<file path="src/rtl/seg_scan_595_if.sv">
// seg_scan_595_if
//   Bundles the display-value inputs and the board-pin outputs of the
//   7-segment scanner.
//   master : display-value side (drives disnum/dp_en/blank, observes pins)
//   slave  : the scanner itself
//   disnum     4*NUM_DIGITS  nibble k shown on digit k
//   dp_en      NUM_DIGITS    decimal point per digit
//   blank      NUM_DIGITS    force digit dark
//   SER/SCLK/RCLK            74HC595 serial data, shift clock, latch pulse
//   SEL        NUM_DIGITS    one-hot digit select
//   frame_done 1             pulse with the latch of the last digit
interface seg_scan_595_if #(
  parameter int NUM_DIGITS = 4
);
  logic [4*NUM_DIGITS-1:0] disnum;
  logic [NUM_DIGITS-1:0]   dp_en;
  logic [NUM_DIGITS-1:0]   blank;
  logic                    SER;
  logic                    SCLK;
  logic                    RCLK;
  logic [NUM_DIGITS-1:0]   SEL;
  logic                    frame_done;

  modport master (
    output disnum, dp_en, blank,
    input  SER, SCLK, RCLK, SEL, frame_done
  );

  modport slave (
    input  disnum, dp_en, blank,
    output SER, SCLK, RCLK, SEL, frame_done
  );
endinterface

</file>
<file path="src/rtl/seg_scan_595.sv">
// seg_scan_595
//   Multi-digit 7-segment scanner: hex-decodes one digit at a time, shifts
//   the segment byte into a 74HC595, latches it and selects the digit.
//   clk  : system clock
//   rst  : asynchronous reset, active high
//   bus  : seg_scan_595_if.slave (display value in, segment/select pins out)
//
//   state   | meaning
//   --------+-----------------------------------------------------------
//   S_IDLE  | one cycle after reset release
//   S_LOAD  | snapshot inputs (digit 0 only), encode current digit byte
//   S_SHIFT | 8 bits out, SCLK low CLK_DIV cycles then high CLK_DIV
//   S_LATCH | RCLK pulse, SEL moves to current digit, frame_done on last
//   S_HOLD  | dwell DWELL cycles, then advance digit index
module seg_scan_595 #(
  parameter int NUM_DIGITS      = 4,
  parameter int CLK_DIV         = 1,
  parameter int DWELL           = 16,
  parameter bit SEL_ACTIVE_LOW  = 1'b1,
  parameter bit SEG_ACTIVE_HIGH = 1'b1,
  parameter bit LSB_FIRST       = 1'b1
) (
  input logic           clk,
  input logic           rst,
  seg_scan_595_if.slave bus
);

  localparam int IW   = (NUM_DIGITS > 1) ? $clog2(NUM_DIGITS) : 1;
  localparam int TMAX = (CLK_DIV > DWELL) ? CLK_DIV : DWELL;
  localparam int TW   = $clog2(TMAX + 1);
  localparam logic [IW-1:0]         LAST_IDX = IW'(NUM_DIGITS - 1);
  localparam logic [TW-1:0]         DIV_LD   = TW'(CLK_DIV - 1);
  localparam logic [TW-1:0]         DWELL_LD = TW'(DWELL - 1);
  localparam logic [NUM_DIGITS-1:0] SEL_OFF  = {NUM_DIGITS{SEL_ACTIVE_LOW}};

  typedef enum logic [2:0] {S_IDLE, S_LOAD, S_SHIFT, S_LATCH, S_HOLD} state_t;

  state_t                  state_q, state_n;
  logic [IW-1:0]           idx_q, idx_n;
  logic [TW-1:0]           tmr_q, tmr_n;
  logic [2:0]              bit_q, bit_n;
  logic [7:0]              byte_q, byte_n;
  logic [4*NUM_DIGITS-1:0] sh_num_q, sh_num_n;
  logic [NUM_DIGITS-1:0]   sh_dp_q, sh_dp_n;
  logic [NUM_DIGITS-1:0]   sh_blank_q, sh_blank_n;
  logic                    ser_q, ser_n;
  logic                    sclk_q, sclk_n;
  logic                    rclk_q, rclk_n;
  logic [NUM_DIGITS-1:0]   sel_q, sel_n;
  logic                    fdone_q, fdone_n;

  logic [4*NUM_DIGITS-1:0] num_src;
  logic [NUM_DIGITS-1:0]   dp_src;
  logic [NUM_DIGITS-1:0]   blank_src;
  logic [3:0]              nib;
  logic [7:0]              seg;
  logic [7:0]              enc_byte;
  logic [NUM_DIGITS-1:0]   sel_on;

  function automatic logic [7:0] hex_seg(input logic [3:0] v);
    case (v)
      4'h0: hex_seg = 8'hFC;
      4'h1: hex_seg = 8'h60;
      4'h2: hex_seg = 8'hDA;
      4'h3: hex_seg = 8'hF2;
      4'h4: hex_seg = 8'h66;
      4'h5: hex_seg = 8'hB6;
      4'h6: hex_seg = 8'hBE;
      4'h7: hex_seg = 8'hE0;
      4'h8: hex_seg = 8'hFE;
      4'h9: hex_seg = 8'hF6;
      4'hA: hex_seg = 8'hEE;
      4'hB: hex_seg = 8'h3E;
      4'hC: hex_seg = 8'h9C;
      4'hD: hex_seg = 8'h7A;
      4'hE: hex_seg = 8'h9E;
      default: hex_seg = 8'h8E;
    endcase
  endfunction

  function automatic logic [7:0] rev8(input logic [7:0] v);
    for (int i = 0; i < 8; i++) rev8[i] = v[7-i];
  endfunction

  // The byte is stored pre-ordered so SHIFT always sends byte_q[0] first.
  // At digit 0 the live inputs are used directly, because the shadow regs
  // only capture them at the end of this same LOAD cycle.
  always_comb begin
    num_src   = (idx_q == '0) ? bus.disnum : sh_num_q;
    dp_src    = (idx_q == '0) ? bus.dp_en  : sh_dp_q;
    blank_src = (idx_q == '0) ? bus.blank  : sh_blank_q;
    nib       = num_src[{idx_q, 2'b00} +: 4];
    seg       = hex_seg(nib);
    if (dp_src[idx_q])    seg[0] = 1'b1;
    if (blank_src[idx_q]) seg    = 8'h00;
    if (!SEG_ACTIVE_HIGH) seg    = ~seg;
    enc_byte  = LSB_FIRST ? seg : rev8(seg);
  end

  assign sel_on = (NUM_DIGITS'(1) << idx_q) ^ SEL_OFF;

  always_comb begin
    state_n    = state_q;
    idx_n      = idx_q;
    tmr_n      = tmr_q;
    bit_n      = bit_q;
    byte_n     = byte_q;
    sh_num_n   = sh_num_q;
    sh_dp_n    = sh_dp_q;
    sh_blank_n = sh_blank_q;
    ser_n      = ser_q;
    sclk_n     = sclk_q;
    rclk_n     = 1'b0;
    sel_n      = sel_q;
    fdone_n    = 1'b0;
    case (state_q)
      S_IDLE: state_n = S_LOAD;
      S_LOAD: begin
        if (idx_q == '0) begin
          sh_num_n   = bus.disnum;
          sh_dp_n    = bus.dp_en;
          sh_blank_n = bus.blank;
        end
        byte_n  = enc_byte;
        bit_n   = 3'd0;
        ser_n   = enc_byte[0];
        sclk_n  = 1'b0;
        tmr_n   = DIV_LD;
        state_n = S_SHIFT;
      end
      S_SHIFT: begin
        if (tmr_q != '0) begin
          tmr_n = tmr_q - TW'(1);
        end else if (!sclk_q) begin
          sclk_n = 1'b1;
          tmr_n  = DIV_LD;
        end else begin
          sclk_n = 1'b0;
          tmr_n  = DIV_LD;
          if (bit_q == 3'd7) begin
            state_n = S_LATCH;
            rclk_n  = 1'b1;
            sel_n   = sel_on;
            fdone_n = (idx_q == LAST_IDX);
          end else begin
            bit_n = bit_q + 3'd1;
            ser_n = byte_q[bit_q + 3'd1];
          end
        end
      end
      S_LATCH: begin
        tmr_n   = DWELL_LD;
        state_n = S_HOLD;
      end
      S_HOLD: begin
        if (tmr_q != '0) begin
          tmr_n = tmr_q - TW'(1);
        end else begin
          state_n = S_LOAD;
          idx_n   = (idx_q == LAST_IDX) ? '0 : idx_q + IW'(1);
        end
      end
      default: state_n = S_IDLE;
    endcase
  end

  always_ff @(posedge clk or posedge rst) begin
    if (rst) begin
      state_q    <= S_IDLE;
      idx_q      <= '0;
      tmr_q      <= '0;
      bit_q      <= '0;
      byte_q     <= '0;
      sh_num_q   <= '0;
      sh_dp_q    <= '0;
      sh_blank_q <= '0;
      ser_q      <= 1'b0;
      sclk_q     <= 1'b0;
      rclk_q     <= 1'b0;
      sel_q      <= SEL_OFF;
      fdone_q    <= 1'b0;
    end else begin
      state_q    <= state_n;
      idx_q      <= idx_n;
      tmr_q      <= tmr_n;
      bit_q      <= bit_n;
      byte_q     <= byte_n;
      sh_num_q   <= sh_num_n;
      sh_dp_q    <= sh_dp_n;
      sh_blank_q <= sh_blank_n;
      ser_q      <= ser_n;
      sclk_q     <= sclk_n;
      rclk_q     <= rclk_n;
      sel_q      <= sel_n;
      fdone_q    <= fdone_n;
    end
  end

  assign bus.SER        = ser_q;
  assign bus.SCLK       = sclk_q;
  assign bus.RCLK       = rclk_q;
  assign bus.SEL        = sel_q;
  assign bus.frame_done = fdone_q;

endmodule
</file>
<file path="src/flat_wrapper.sv">
// flat-port wrapper written by rule: the top's interface ports become plain ports
module seg_scan_595_flat 
#(
  parameter int NUM_DIGITS      = 4,
  parameter int CLK_DIV         = 1,
  parameter int DWELL           = 16,
  parameter bit SEL_ACTIVE_LOW  = 1'b1,
  parameter bit SEG_ACTIVE_HIGH = 1'b1,
  parameter bit LSB_FIRST       = 1'b1
)
  (clk, rst, bus_disnum, bus_dp_en, bus_blank, bus_SER, bus_SCLK, bus_RCLK, bus_SEL, bus_frame_done);
  seg_scan_595_if #(.NUM_DIGITS(NUM_DIGITS)) bus_i ();
  input logic clk;
  input logic rst;
  input wire logic [$bits(bus_i.disnum)-1:0] bus_disnum;
  input wire logic [$bits(bus_i.dp_en)-1:0] bus_dp_en;
  input wire logic [$bits(bus_i.blank)-1:0] bus_blank;
  output wire logic [$bits(bus_i.SER)-1:0] bus_SER;
  output wire logic [$bits(bus_i.SCLK)-1:0] bus_SCLK;
  output wire logic [$bits(bus_i.RCLK)-1:0] bus_RCLK;
  output wire logic [$bits(bus_i.SEL)-1:0] bus_SEL;
  output wire logic [$bits(bus_i.frame_done)-1:0] bus_frame_done;
  assign bus_i.disnum = bus_disnum;
  assign bus_i.dp_en = bus_dp_en;
  assign bus_i.blank = bus_blank;
  assign bus_SER = bus_i.SER;
  assign bus_SCLK = bus_i.SCLK;
  assign bus_RCLK = bus_i.RCLK;
  assign bus_SEL = bus_i.SEL;
  assign bus_frame_done = bus_i.frame_done;
  seg_scan_595 #(.NUM_DIGITS(NUM_DIGITS), .CLK_DIV(CLK_DIV), .DWELL(DWELL), .SEL_ACTIVE_LOW(SEL_ACTIVE_LOW), .SEG_ACTIVE_HIGH(SEG_ACTIVE_HIGH), .LSB_FIRST(LSB_FIRST)) u_core (.clk(clk), .rst(rst), .bus(bus_i));
endmodule
</file>
<file path="config.mk">
export PLATFORM = ihp-sg13g2
export DESIGN_NAME = seg_scan_595_flat
export DESIGN_NICKNAME = d
export VERILOG_FILES = /design/src/rtl/seg_scan_595_if.sv /design/src/rtl/seg_scan_595.sv /design/src/flat_wrapper.sv
export SDC_FILE = /design/constraint.sdc
export NUM_CORES = 1
export LEC_CHECK = 0
export ABC_CLOCK_PERIOD_IN_PS = 2600
export CAP_MARGIN = 20
export CELL_PAD_IN_SITES_DETAIL_PLACEMENT = 1
export CELL_PAD_IN_SITES_GLOBAL_PLACEMENT = 2
export CORE_MARGIN = 25
export CORE_UTILIZATION = 46
export CTS_CLUSTER_SIZE = 7
export DETAILED_ROUTE_END_ITERATION = 12
export DONT_BUFFER_PORTS = 1
export GPL_TIMING_DRIVEN = 0
export PLACE_DENSITY = 0.87
export SYNTH_ARGS = -nofsm -noshare
export SYNTH_HDL_FRONTEND = slang
export SYNTH_SLANG_ARGS = --single-unit
</file>
<file path="constraint.sdc">
create_clock -name clk -period 2.6 [get_ports clk]
set_clock_uncertainty 0.1 [all_clocks]
set_input_delay 0.52 -clock clk [delete_from_list [all_inputs] [get_ports clk]]
set_output_delay 0.52 -clock clk [all_outputs]
set_load 0.01 [all_outputs]
</file>
Word-level counts from Yosys, hierarchy flattened. Memory sizes are Yosys's and may differ from the RTL's. Cells that the tools add are included.

Flip-flop bits (word level): 53. ROM bits: 112. Input port bits: 26. Output and inout port bits: 8. Word-level logic and storage cells: 85. Memories: 1.

$add $sub $neg: 3. Magnitude comparators: 2. Equal/unequal tests: 12. Shifts and indexed selects: 2. Muxes and demuxes: 39. Bitwise gates (word level): 2. Reductions and logical operators: 11.

Memory list: (name not given) (depth 16, width 7, rd ports 1, clocked after memory_dff 0, write ports 0, line seg_scan_595.sv:61) `case (v)`.

Operators with widths (count): 2-to-1 mux 3 bit (7); one-hot mux 5 bit (4 select lines) (1); 2-to-1 mux 1 bit (17); 2-to-1 mux 16 bit (1); indexed part select 16 x 5 -> 4 bit (1); one-hot mux 3 bit (5 select lines) (1); AND reduction 4 bit (3); 2-to-1 mux 5 bit (2); 2-to-1 mux 4 bit (2); 2-to-1 mux 8 bit (1); == test 3 x 2 -> 1 bit (second input constant) (2); == test 3 bit (second input constant) (2); != test 2 x 1 -> 1 bit (second input constant) (3); != test 2 bit (second input constant) (3); one-hot mux 3 bit (2 select lines) (1); AND reduction 2 bit (3); nonzero test 5 bit (1); subtractor 5 x 1 -> 5 bit (second input constant) (1); binary-select mux 1 bit (select 2 bit) (2); < comparator 3 x 4 -> 1 bit (second input constant) (1); inverter 4 bit (1); one-hot mux 1 bit (2 select lines) (2); nonzero test 4 bit (1); << shifter 1 x 2 -> 4 bit (first input constant) (1); 11 further kinds (11).

Depth between registers and ports, before layout. Gate-level depths: netlist (run 1).

Depth after elaboration: 7. Depth in mapped cells: 7. Gate-level depth less buffers: 5.

Worst setup path before layout (run 1). OpenSTA, ideal clock, no wires.

Kind: input to register. Start: input port bus_disnum[1]. End: register u_core.byte_q[6]. Library setup time: 0.117 ns. Arrival time: 1.238 ns. Data required time: 2.383 ns. Path slack: 1.145 ns. Stages: 6. Path buffers: 1. Path through: mux4_1 -> buf_1 -> nor2b_1 -> a21o_1 -> a221oi_1 -> a21o_1.

Cells in the longest elaborated chain, start to end: 4.

Ends and longest elaborated chain: start: declaration (line flat_wrapper.sv:15) `input wire logic [$bits(bus_i.disnum)-1:0] bus_disnum;`; 2-to-1 mux 16 bit (line seg_scan_595.sv:89) `num_src = (idx_q == '0) ? bus.disnum : sh_num_q;`; indexed part select 16 x 5 -> 4 bit (line seg_scan_595.sv:92) `nib = num_src[{idx_q, 2'b00} +: 4];`; memory (16 x 7 bit); 2-to-1 mux 8 bit (line seg_scan_595.sv:95) `if (blank_src[idx_q]) seg = 8'h00;`; end signal: assignment (line seg_scan_595.sv:187) `byte_q <= byte_n;`; end: declaration (line seg_scan_595.sv:42) `logic [7:0] byte_q, byte_n;`.

No other way between the ends. A chain may end at the register's enable or synchronous reset.

Worst setup path in the final report (run 1).
Start: register u_core.state_q[2]. End: register u_core.sh_dp_q[2].

Cells in the longest elaborated chain, start to end: 1.

Ends and longest elaborated chain: start: declaration (line seg_scan_595.sv:38) `state_t state_q, state_n;`; start signal: assignment (line seg_scan_595.sv:183) `state_q <= state_n;`; == test 3 x 1 -> 1 bit (line seg_scan_595.sv:116) `case (state_q)`; end signal: assignment (line seg_scan_595.sv:189) `sh_dp_q <= sh_dp_n;`; end: declaration (line seg_scan_595.sv:44) `logic [NUM_DIGITS-1:0] sh_dp_q, sh_dp_n;`.

No other way between the ends.

==> results.ini, run 1 <==
[outcome]
status=finished, final reports clean

[route]
vias=1779
totalWireLength_microns=8160
drtAntennaViolNets=0
routed.top_layer=Metal4
wl_per_cell_microns=30.2
drcViolationCount=0
vias_per_cell=6.59
dr.pass1.iters=4
wl_metal4_microns=34
wl_metal2_microns=4350
drt_iter0_markers=94
wl_metal3_microns=3780

[logic_synthesis]
syn_area_per_cell_sq_um=19.0
synth_common_cells=47 x dfrbpq_1, 23 x mux2_1, 21 x nand2_1, 21 x o21ai_1, 15 x nand2b_1
synth_top_area_share_pct=50.6
netlist_instances=240
yosys.area.top_type=dfrbpq_1
yosysMostFrequentCell=dfrbpq_1
postSynthNetCount=266
synthFlopType=dfrbpq_1
seq_area_frac_synth_pct=50.6
netlist_top_cells_area=dfrbpq_1 51%, mux2_1 9.2%, mux4_1 6.7%, o21ai_1 4.2%, nand2_1 3.3%
yosysWarningCount=1
mappedNetlistArea_sq_um=4550
synth_seq_cells=47
yosys.cell_types.count=29

[cts]
root_buffer=buf_4
clk_latency_ps=230
postCtsSetupBuffers=0
cts_buffers=9
cts_resized=0
ctsHtreeMaxLevel=3
path_clk_slew_ps=50
clock-sinks=47
cts_tree=done
ctsHoldBuffers=0
cts_buffer_depth=2

[timing]
timing.fmax_mhz=493
min_period_over_period_pct=77.9
rsz0062_at_grt=false
timing_hold_violations_final=0
finalWorstSetupSlack_ps=574
fin_crit_ps=2030
relSlewSlack_pct=89.6
finalSetupTns_ps=0
tightest_slew_ps=261
setup_viol=0
drv_fanout=0
maxSlewViolCount=0

[power]
ir_drop_mv=2.43
leakagePower_uw=0.286
powerDensity_nw_per_um2=273

[place]
io_buffers=0
dp_slack_ps=544
hpwl_microns=6460
gp_congestion=0.494

[critical_path]
worstSetupEndpoint=u_core.sh_dp_q[2]
reg2reg_slack_ps=570
endpoint_kind=register
reg2regPathDepth=10
crit_arrival_ps=2040
crit_required_ps=2610
r2r-end=u_core.sh_dp_q[2]
startpoint=u_core.state_q[2]
r2r-start=u_core.state_q[2]
cp_max_fo=8
startpoint_type=register
path_class=reg2reg

[floorplanning]
io_pins=34
die-area_sq_um=22400
rows=25
die_h_microns=150
taps=0
initial_core_util_pct=48.7
die_w_microns=150
design.core.area_sq_um=9340

[global_route]
grt_pass1_vias=2034
grt_overflow=0
grt_usage_pct=5.36
grt_pass1_wl_microns=13200
grt_max_degree=9
grt_antenna_before_repair=0

[cells_and_area]
layout-drive-gt1-share_pct=7.78
fillers=599
diodes=0
syn_to_final_growth_pct=6.18
final_nets=297

[worst_hold_path]
hold_class=reg2reg

[run]
cap_viol_max_count=0

registers in the layout (all words and copies together), names as in the netlist:
register	count
u_core.bus.SEL	4
u_core.byte_q	8
u_core.sh_blank_q	3
u_core.bus.SCLK	1
u_core.bit_q	3
u_core.bus.SER	1
u_core.state_q	3
u_core.tmr_q	5
u_core.idx_q	2
u_core.bus.frame_done	1
u_core.bus.RCLK	1
u_core.sh_dp_q	3
u_core.sh_num_q	12
through the flow:
step                utilization, %  instance area [sq um]  hold slack (ps)  total power, uW  instances
floorplan                        -                   4550              157             1040        240
global placement              48.7                   4550              175             1050        240
detailed placement            50.3                   4700              184             1050        260
CTS                           51.7                   4840              197             1330        270
global route                  51.7                   4840              215             1360        270
finish                        51.7                   4840              194             1320        270
cell type report:
class	count	area (sq um)	area share [%]
Sequential cell	47	2300	47.6
Multi-Input combinational cell	166	2010	41.6
Buffer	14	171	3.53
Timing Repair Buffer	20	145	3.00
Clock buffer	9	131	2.70
Inverter	13	70.8	1.46
Clock inverter	1	5.44	0.113
report_power, final:
part / switching [uW] / total, uW / internal (uW)
Combinational: 26.8 / 54.0 / 27.1
Sequential: 8.56 / 984 / 976
Clock: 153 / 282 / 128
Total: 189 / 1320 / 1130
placed cells by master (no fill, tap or decap), types with 6 or more instances in the layout:
cell type   n
a22oi_1     6
nor2b_1    11
buf_1      26
inv_1      14
o21ai_1    21
mux2_1     23
a21oi_1    10
and2_1      7
nand2b_1   15
dfrbpq_1   47
buf_4      11
mux4_1      8
nand2_1    21
nor2_1     11
per-layer routing:
layer | track usage, % | vias up
Metal1 | - | 945
Metal5 | 0 | -
Metal2 | 13.2 | 827
Metal4 | 0 | 0
Metal3 | 8.71 | 7
cell families after synthesis:
group / count (synthesis) / share of synthesized area (%)
and+or+nand+nor: 83 / 16.1
AOI/OAI and AO/OA: 47 / 10.6
DFF: 47 / 50.6
muxes: 31 / 15.9
buffers and inverters: 27 / 5.30
xor gates and xnor gates: 5 / 1.59
worst min path at each step:
stage | to | startpoint | cells past startpoint | slack (ps)
CTS | u_core.byte_q[0] | u_core.byte_q[0] | 2 | 200
global placement | u_core.byte_q[4] | u_core.byte_q[4] | 2 | 170
finish | u_core.tmr_q[4] | u_core.tmr_q[4] | 2 | 190
floorplan | u_core.tmr_q[4] | u_core.tmr_q[4] | 2 | 160
global route | u_core.tmr_q[4] | u_core.tmr_q[4] | 2 | 220
detailed placement | u_core.byte_q[0] | u_core.byte_q[0] | 2 | 180
worst max-delay path, cell delays in order (launching register included):
cell      delay [ps]
dfrbpq_1         190
buf_4             80
buf_1            130
nand2b_1         160
nor2_1           220
and2_1           150
buf_8             80
buf_1            230
buf_8            150
buf_1            200
mux2_1           210
(Power assumes the default switching activity.)
==> run 2: changes to the inputs <==
--- a/config.mk
+++ b/config.mk
@@ -5,17 +5,18 @@
 export SDC_FILE = /design/constraint.sdc
 export NUM_CORES = 1
 export LEC_CHECK = 0
-export ABC_CLOCK_PERIOD_IN_PS = 2600
+export ABC_AREA = 1
+export ABC_CLOCK_PERIOD_IN_PS = 2100
 export CAP_MARGIN = 20
 export CELL_PAD_IN_SITES_DETAIL_PLACEMENT = 1
 export CELL_PAD_IN_SITES_GLOBAL_PLACEMENT = 2
 export CORE_MARGIN = 25
-export CORE_UTILIZATION = 46
+export CORE_UTILIZATION = 40
 export CTS_CLUSTER_SIZE = 7
 export DETAILED_ROUTE_END_ITERATION = 12
 export DONT_BUFFER_PORTS = 1
 export GPL_TIMING_DRIVEN = 0
-export PLACE_DENSITY = 0.87
+export PLACE_DENSITY = 0.81
 export SYNTH_ARGS = -nofsm -noshare
 export SYNTH_HDL_FRONTEND = slang
 export SYNTH_SLANG_ARGS = --single-unit
==> constraint.sdc (replaced) <==
create_clock -name clk -period 2.1 [get_ports clk]
set_clock_uncertainty 0.1 [all_clocks]
set_input_delay 0.42 -clock clk [delete_from_list [all_inputs] [get_ports clk]]
set_output_delay 0.42 -clock clk [all_outputs]
set_load 0.01 [all_outputs]
==> run 2 against run 1 <==
Critical path depth unchanged. Worst setup slack improved by 2.3 ps. Die area increased by 8.9%. Critical endpoint is now u_core.byte_q[6]. Largest cell class unchanged.
==> results.ini, run 2 <==
[timing]
drv_fanout=0  ; unchanged
timing.fmax_mhz=656  ; was 493 MHz
tightest_slew_ps=258  ; was 261 ps
relSlewSlack_pct=89.7  ; was 89.6%
fin_crit_ps=1520  ; was 2030 ps
maxSlewViolCount=0  ; unchanged
finalSetupTns_ps=0  ; unchanged
setup_viol=0  ; unchanged
min_period_over_period_pct=72.6  ; was 77.9%
rsz0062_at_grt=false  ; unchanged
holdWs_ps=197  ; was 194 ps
timing_hold_violations_final=0  ; unchanged

[route]
wl_metal2_microns=4580  ; was 4350 microns
vias_per_cell=5.95  ; was 6.59
drt_iter0_markers=116  ; was 94
drcViolationCount=0  ; unchanged
totalWireLength_microns=8260  ; was 8160 microns
vias=1927  ; was 1,779
wl_metal3_microns=3660  ; was 3780 microns
drtAntennaViolNets=0  ; unchanged
wl_per_cell_microns=25.5  ; was 30.2 microns
dr.pass1.iters=4  ; unchanged
wl_metal4_microns=22  ; was 34 microns

[cells_and_area]
mostFrequentLayoutCells=69 x nand2_1, 47 x dfrbpq_1, 38 x inv_1, 28 x nor2_1, 26 x nand3_1  ; was 47 x dfrbpq_1, 26 x buf_1, 23 x mux2_1, 21 x nand2_1, 21 x o21ai_1
diodes=0  ; unchanged
largest_reg_flops=12  ; unchanged
layout_commonest_cell=nand2_1  ; was dfrbpq_1
final_nets=351  ; was 297
multi_input_area_sq_um=1880  ; was 2010 sq um
regArea_sq_um=2300  ; unchanged
final_util_pct=44.1  ; was 51.7%
largest_register=u_core.sh_num_q  ; unchanged
layout-drive-gt1-share_pct=8.33  ; was 7.78%
top_regs=u_core.sh_num_q (12), u_core.byte_q (8), u_core.tmr_q (5)  ; unchanged
syn_to_final_growth_pct=5.29  ; was 6.18%
final_cells=324  ; was 270
fillers=762  ; was 599

[critical_path]
path_class=reg2reg  ; unchanged
crit_arrival_ps=1530  ; was 2040 ps
cp_max_fo=8  ; unchanged
crit_required_ps=2110  ; was 2610 ps
endpoint_kind=register  ; unchanged
startpoint_type=register  ; unchanged

[cts]
cts_buffer_depth=2  ; unchanged
ctsHtreeMaxLevel=3  ; unchanged
cts_resized=0  ; unchanged
clock-sinks=47  ; unchanged
cts_tree=done  ; unchanged
root_buffer=buf_4  ; unchanged
cts_buffers=9  ; unchanged
postCtsSetupBuffers=0  ; unchanged
ctsHoldBuffers=0  ; unchanged
clk_latency_ps=230  ; about the same
path_clk_slew_ps=40  ; was 50 ps

[run]
cap_viol_max_count=0  ; unchanged

[logic_synthesis]
synth_common_cells=69 x nand2_1, 47 x dfrbpq_1, 37 x inv_1  ; was 47 x dfrbpq_1, 23 x mux2_1, 21 x nand2_1, 21 x o21ai_1, 15 x nand2b_1
postSynthNetCount=326  ; was 266
netlist_instances=300  ; was 240
mappedNetlistArea_sq_um=4490  ; was 4550 sq um
synth_seq_cells=47  ; unchanged
synthFlopType=dfrbpq_1  ; unchanged
seq_area_frac_synth_pct=51.2  ; was 50.6%
netlist_top_cells_area=dfrbpq_1 51%, nand2_1 11%, mux2_1 5.7%, nand3_1 5.2%, nor2_1 4.5%  ; was dfrbpq_1 51%, mux2_1 9.2%, mux4_1 6.7%, o21ai_1 4.2%, nand2_1 3.3%
syn_area_per_cell_sq_um=15.0  ; was 19.0 sq um
yosysMostFrequentCell=nand2_1  ; was dfrbpq_1
synth_top_area_share_pct=51.2  ; was 50.6%
yosys.area.top_type=dfrbpq_1  ; unchanged
yosys.cell_types.count=25  ; was 29
yosysWarningCount=1  ; unchanged

[global_route]
grt_overflow=0  ; unchanged
grt_usage_pct=5.03  ; was 5.36%
grt_pass1_vias=2110  ; was 2,034
grt_antenna_before_repair=0  ; unchanged
grt_max_degree=11  ; was 9
grt_pass1_wl_microns=13700  ; was 13,200 microns

[floorplanning]
io_pins=34  ; unchanged
die_w_microns=156  ; was 150 microns
taps=0  ; unchanged
design.core.area_sq_um=10700  ; was 9340 sq um
die_h_microns=156  ; was 150 microns
die-area_sq_um=24300  ; was 22,400 sq um
initial_core_util_pct=41.9  ; was 48.7%
rows=27  ; was 25

[power]
p_int_uw=1390  ; was 1130 uW
ir_drop_mv=1.92  ; was 2.43 mV
p_seq_share_pct=75.0  ; was 74.6%
clkPwrFrac_pct=21.2  ; was 21.4%
total_power_uw=1630  ; was 1320 uW
leakagePower_uw=0.365  ; was 0.286 uW
p_sw_share_pct=14.3  ; about the same
p_sw_uw=233  ; was 189 uW
pwr-share-comb_pct=3.8  ; was 4.1%
powerDensity_nw_per_um2=343  ; was 273 nW/um^2

[place]
place_inst=313  ; was 260
hpwl_microns=6770  ; was 6460 microns
io_buffers=0  ; unchanged
gp_congestion=0.480  ; was 0.494

[worst_hold_path]
hold_class=reg2reg  ; unchanged

[outcome]
status=finished, final reports clean  ; unchanged

run 2: worst max-delay path: stages, from the launching register on:
cell	delay, ps
dfrbpq_1	180
buf_4	80
buf_1	160
inv_1	130
nand2_1	120
o21ai_1	80
nor3_1	130
nand2_1	130
inv_1	120
nand3_1	130
nand2_1	50
run 2: area by class of cell:
type | count | share of cell area (%)
Inverter | 42 | 5.10
Clock inverter | 1 | 0.115
Clock buffer | 9 | 2.76
Multi-Input combinational cell | 205 | 39.7
Timing Repair Buffer | 14 | 2.15
Buffer | 6 | 1.50
Sequential cell | 47 | 48.7
run 2: final timing paths:
check                                         start             endpoint  slack (ps)  cells after the start
worst max register to register      u_core.idx_q[1]     u_core.byte_q[6]         580                     10
worst max-delay path                u_core.idx_q[1]     u_core.byte_q[6]         580                     10
min in group asynchronous                       rst   u_core.sh_num_q[9]         300                      1
max in group asynchronous                       rst    u_core.sh_dp_q[2]         770                      4
worst min register to register  u_core.sh_num_q[14]  u_core.sh_num_q[14]         200                      2
worst min-delay path            u_core.sh_num_q[14]  u_core.sh_num_q[14]         200                      2
run 2: kinds of logic after synthesis:
group / after synthesis / share of synthesized area, %
flops: 47 / 51.2
buf+inv: 48 / 6.94
xor+xnor: 3 / 0.969
compound gates: 43 / 9.20
simple gates: 145 / 26.0
mux: 14 / 5.65
run 2: layer usage:
metal / vias to the layer above / global-route usage (%) / part of all wire (%)
Metal5: - / 0 / 0
Metal4: 0 / 0 / 0.27
Metal1: 1050 / - / -
Metal3: 8 / 8.04 / 44
Metal2: 869 / 12.6 / 55
run 2: power groups by stage:
stage	Combinational [uW]	Sequential, uW	Clock, uW
2_1_floorplan	47.0	1230	0
5_1_grt	71.7	1220	401
3_3_place_gp	57.0	1230	0
6_report	62.5	1220	344
4_1_cts	63.9	1220	360
3_5_place_dp	63.6	1230	0
run 2: through the flow:
step / setup slack, ps / area [sq um]
3_3_place_gp: 266 / 4490
6_report: 576 / 4730
5_1_grt: 316 / 4730
3_5_place_dp: 498 / 4590
2_1_floorplan: 551 / 4490
4_1_cts: 524 / 4720
==> run 3: changes to the inputs <==
--- a/config.mk
+++ b/config.mk
@@ -6,7 +6,7 @@
 export NUM_CORES = 1
 export LEC_CHECK = 0
 export ABC_AREA = 1
-export ABC_CLOCK_PERIOD_IN_PS = 2100
+export ABC_CLOCK_PERIOD_IN_PS = 1600
 export CAP_MARGIN = 20
 export CELL_PAD_IN_SITES_DETAIL_PLACEMENT = 1
 export CELL_PAD_IN_SITES_GLOBAL_PLACEMENT = 2
==> constraint.sdc (replaced) <==
create_clock -name clk -period 1.6 [get_ports clk]
set_clock_uncertainty 0.1 [all_clocks]
set_input_delay 0.32 -clock clk [delete_from_list [all_inputs] [get_ports clk]]
set_output_delay 0.32 -clock clk [all_outputs]
set_load 0.01 [all_outputs]
==> run 3 against run 2 <==
Worst hold slack got worse by 95 ps. Die area unchanged. Largest power group unchanged. Register-to-register slack worse by 410 ps. Critical path type unchanged. Clock power grew 32%. Worst setup slack got worse by 410 ps. Routed wire length up 1.8%. Via count grew 1.3%. Combinational power grew 37%.
==> results.ini, run 3 (synthesized netlist as in run 2, its figures left out) <==
[outcome]
status=finished, final reports clean  ; unchanged

[place]
hpwl_microns=6770  ; unchanged
gp_congestion=0.480  ; unchanged
io_buffers=0  ; unchanged
dpl_cell_area_sq_um=4590  ; unchanged
place_inst=313  ; unchanged

[cells_and_area]
final_cells=332  ; was 324
largest_reg_flops=12  ; unchanged
final_nets=359  ; was 351
layout-drive-gt1-share_pct=9.64  ; was 8.33%
largest_register=u_core.sh_num_q  ; unchanged
syn_to_final_growth_pct=6.98  ; was 5.29%
diodes=0  ; unchanged
layout_commonest_cell=nand2_1  ; unchanged
mostFrequentLayoutCells=67 x nand2_1, 47 x dfrbpq_1, 37 x inv_1, 28 x nor2_1, 26 x nand3_1  ; was 69 x nand2_1, 47 x dfrbpq_1, 38 x inv_1, 28 x nor2_1, 26 x nand3_1
finalInstanceArea_sq_um=4810  ; was 4730 sq um
fillers=764  ; was 762
top_regs=u_core.sh_num_q (12), u_core.byte_q (8), u_core.tmr_q (5)  ; unchanged

[route]
drcViolationCount=0  ; unchanged
vias=1952  ; was 1,927
wl_metal2_microns=4710  ; was 4580 microns
drtAntennaViolNets=0  ; unchanged
totalWireLength_microns=8400  ; was 8260 microns
drt_iter0_markers=107  ; was 116
wl_metal3_microns=3680  ; was 3660 microns
vias_per_cell=5.88  ; was 5.95
dr.pass1.iters=4  ; unchanged
wl_per_cell_microns=25.3  ; was 25.5 microns
wl_metal4_microns=7  ; was 22 microns

[critical_path]
r2r-end=u_core.byte_q[7]  ; was u_core.byte_q[6]
cp_top_family=simple AND/OR/NAND/NOR gates  ; unchanged
worst-path-buf-inv=4  ; unchanged
path_class=reg2reg  ; unchanged
reg2reg_slack_ps=170  ; was 580 ps
r2r-start=u_core.idx_q[1]  ; unchanged
startpoint=u_core.idx_q[1]  ; unchanged
startpoint_type=register  ; unchanged
cp_max_fo=8  ; unchanged
crit_arrival_ps=1450  ; was 1530 ps
crit_path_top_delay_cell=dfrbpq_1  ; unchanged
critPathMostFrequentCell=nand2_1  ; unchanged
endpoint_kind=register  ; unchanged
worstPathCellList=buf_4 -> buf_2 -> nor2_2 -> buf_1 -> nand2_1 -> o21ai_1 -> nor2_2 -> buf_1 -> a21oi_1 -> nand2_1 -> nand3_1 -> nand2_1  ; was buf_4 -> buf_1 -> inv_1 -> nand2_1 -> o21ai_1 -> nor3_1 -> nand2_1 -> inv_1 -> nand3_1 -> nand2_1
cp_slowest_stage_delay_ps=170  ; was 180 ps
reg2regPathDepth=12  ; was 10
crit_required_ps=1620  ; was 2110 ps

[floorplanning]
rows=27  ; unchanged
design.core.area_sq_um=10700  ; unchanged
die-area_sq_um=24300  ; unchanged
die_w_microns=156  ; unchanged
initial_core_util_pct=41.9  ; unchanged
die_h_microns=156  ; unchanged
io_pins=34  ; unchanged
taps=0  ; unchanged

[cts]
root_buffer=buf_4  ; unchanged
clock-sinks=47  ; unchanged
cts_buffers=9  ; unchanged
ctsHtreeMaxLevel=3  ; unchanged
cts_tree=done  ; unchanged
cts_buffer_depth=2  ; unchanged
clk_latency_ps=230  ; about the same
ctsHoldBuffers=0  ; unchanged
path_clk_slew_ps=40  ; about the same

[timing]
tightest_slew_ps=271  ; was 258 ps
timing_hold_violations_final=0  ; unchanged
finalSetupTns_ps=0  ; unchanged
maxSlewViolCount=0  ; unchanged
rsz0062_at_grt=false  ; unchanged
fin_crit_ps=1430  ; was 1520 ps
min_period_over_period_pct=89.5  ; was 72.6%
holdWs_ps=102  ; was 197 ps
timing.fmax_mhz=698  ; was 656 MHz
drv_fanout=0  ; unchanged
setup_viol=0  ; unchanged
relSlewSlack_pct=89.2  ; was 89.7%

[global_route]
grt_pass1_vias=2110  ; unchanged
grt_antenna_before_repair=0  ; unchanged
grt_overflow=0  ; unchanged
grt_pass1_wl_microns=13700  ; unchanged
grt_max_degree=11  ; unchanged
grt_usage_pct=5.03  ; unchanged

[worst_hold_path]
whs_path_depth=2  ; unchanged
holdPathEnd=u_core.sh_num_q[14]  ; unchanged
hold_start=bus_disnum[14]  ; was u_core.sh_num_q[14]
hold_class=in2reg  ; was reg2reg

[power]
total_power_uw=2140  ; was 1630 uW
leakagePower_uw=0.360  ; was 0.365 uW
ir_drop_mv=2.53  ; was 1.92 mV
powerDensity_nw_per_um2=445  ; was 343 nW/um^2

[run]
cap_viol_max_count=0  ; unchanged

[run 3: per-stage QoR]
step | worst slack [ps] | util (%)
after floorplan | 151 | -
after global placement | -134 | 41.9
after detailed placement | 30.5 | 42.8
after global routing | 15.2 | 44.8
after CTS | 23.8 | 44.0
final | 168 | 44.8
[run 3: cell type report]
cell class	count	area, sq um	share of cell area [%]
Buffer	6	70.8	1.47
Clock buffer	9	131	2.72
Clock inverter	1	5.44	0.113
Inverter	42	243	5.06
Multi-Input combinational cell	205	1890	39.4
Sequential cell	47	2300	47.9
Timing Repair Buffer	22	161	3.36
[run 3: power by group]
group | total [uW] | internal (uW) | switching (uW)
Sequential | 1600 | 1590 | 12.9
Combinational | 85.5 | 33.4 | 52.1
Clock | 453 | 208 | 245
[run 3: layer usage]
layer	up-vias	share of wire (%)	global-route usage, %
Metal5	-	0	0
Metal4	0	0.083	0
Metal3	6	44	8.04
Metal2	879	56	12.6
Metal1	1067	-	-
[run 3: what timing repair did]
| item | in CTS | in global routing |
|---|---|---|
| setup endpoints to repair | 0 | 13 |
| gates resized for setup | 0 | 5 |
| setup buffers | 0 | 8 |
[run 3: worst max-delay path by stage]
stage                                     to  slack (ps)  depth (start not counted)
after detailed placement    u_core.byte_q[6]          30                         10
after global placement    u_core.sh_num_q[5]        -130                          1
final                       u_core.byte_q[7]         170                         12
after global routing       u_core.bus.SEL[3]          20                          9
after floorplan              u_core.bit_q[0]         150                          1
after CTS                   u_core.byte_q[6]          20                         10
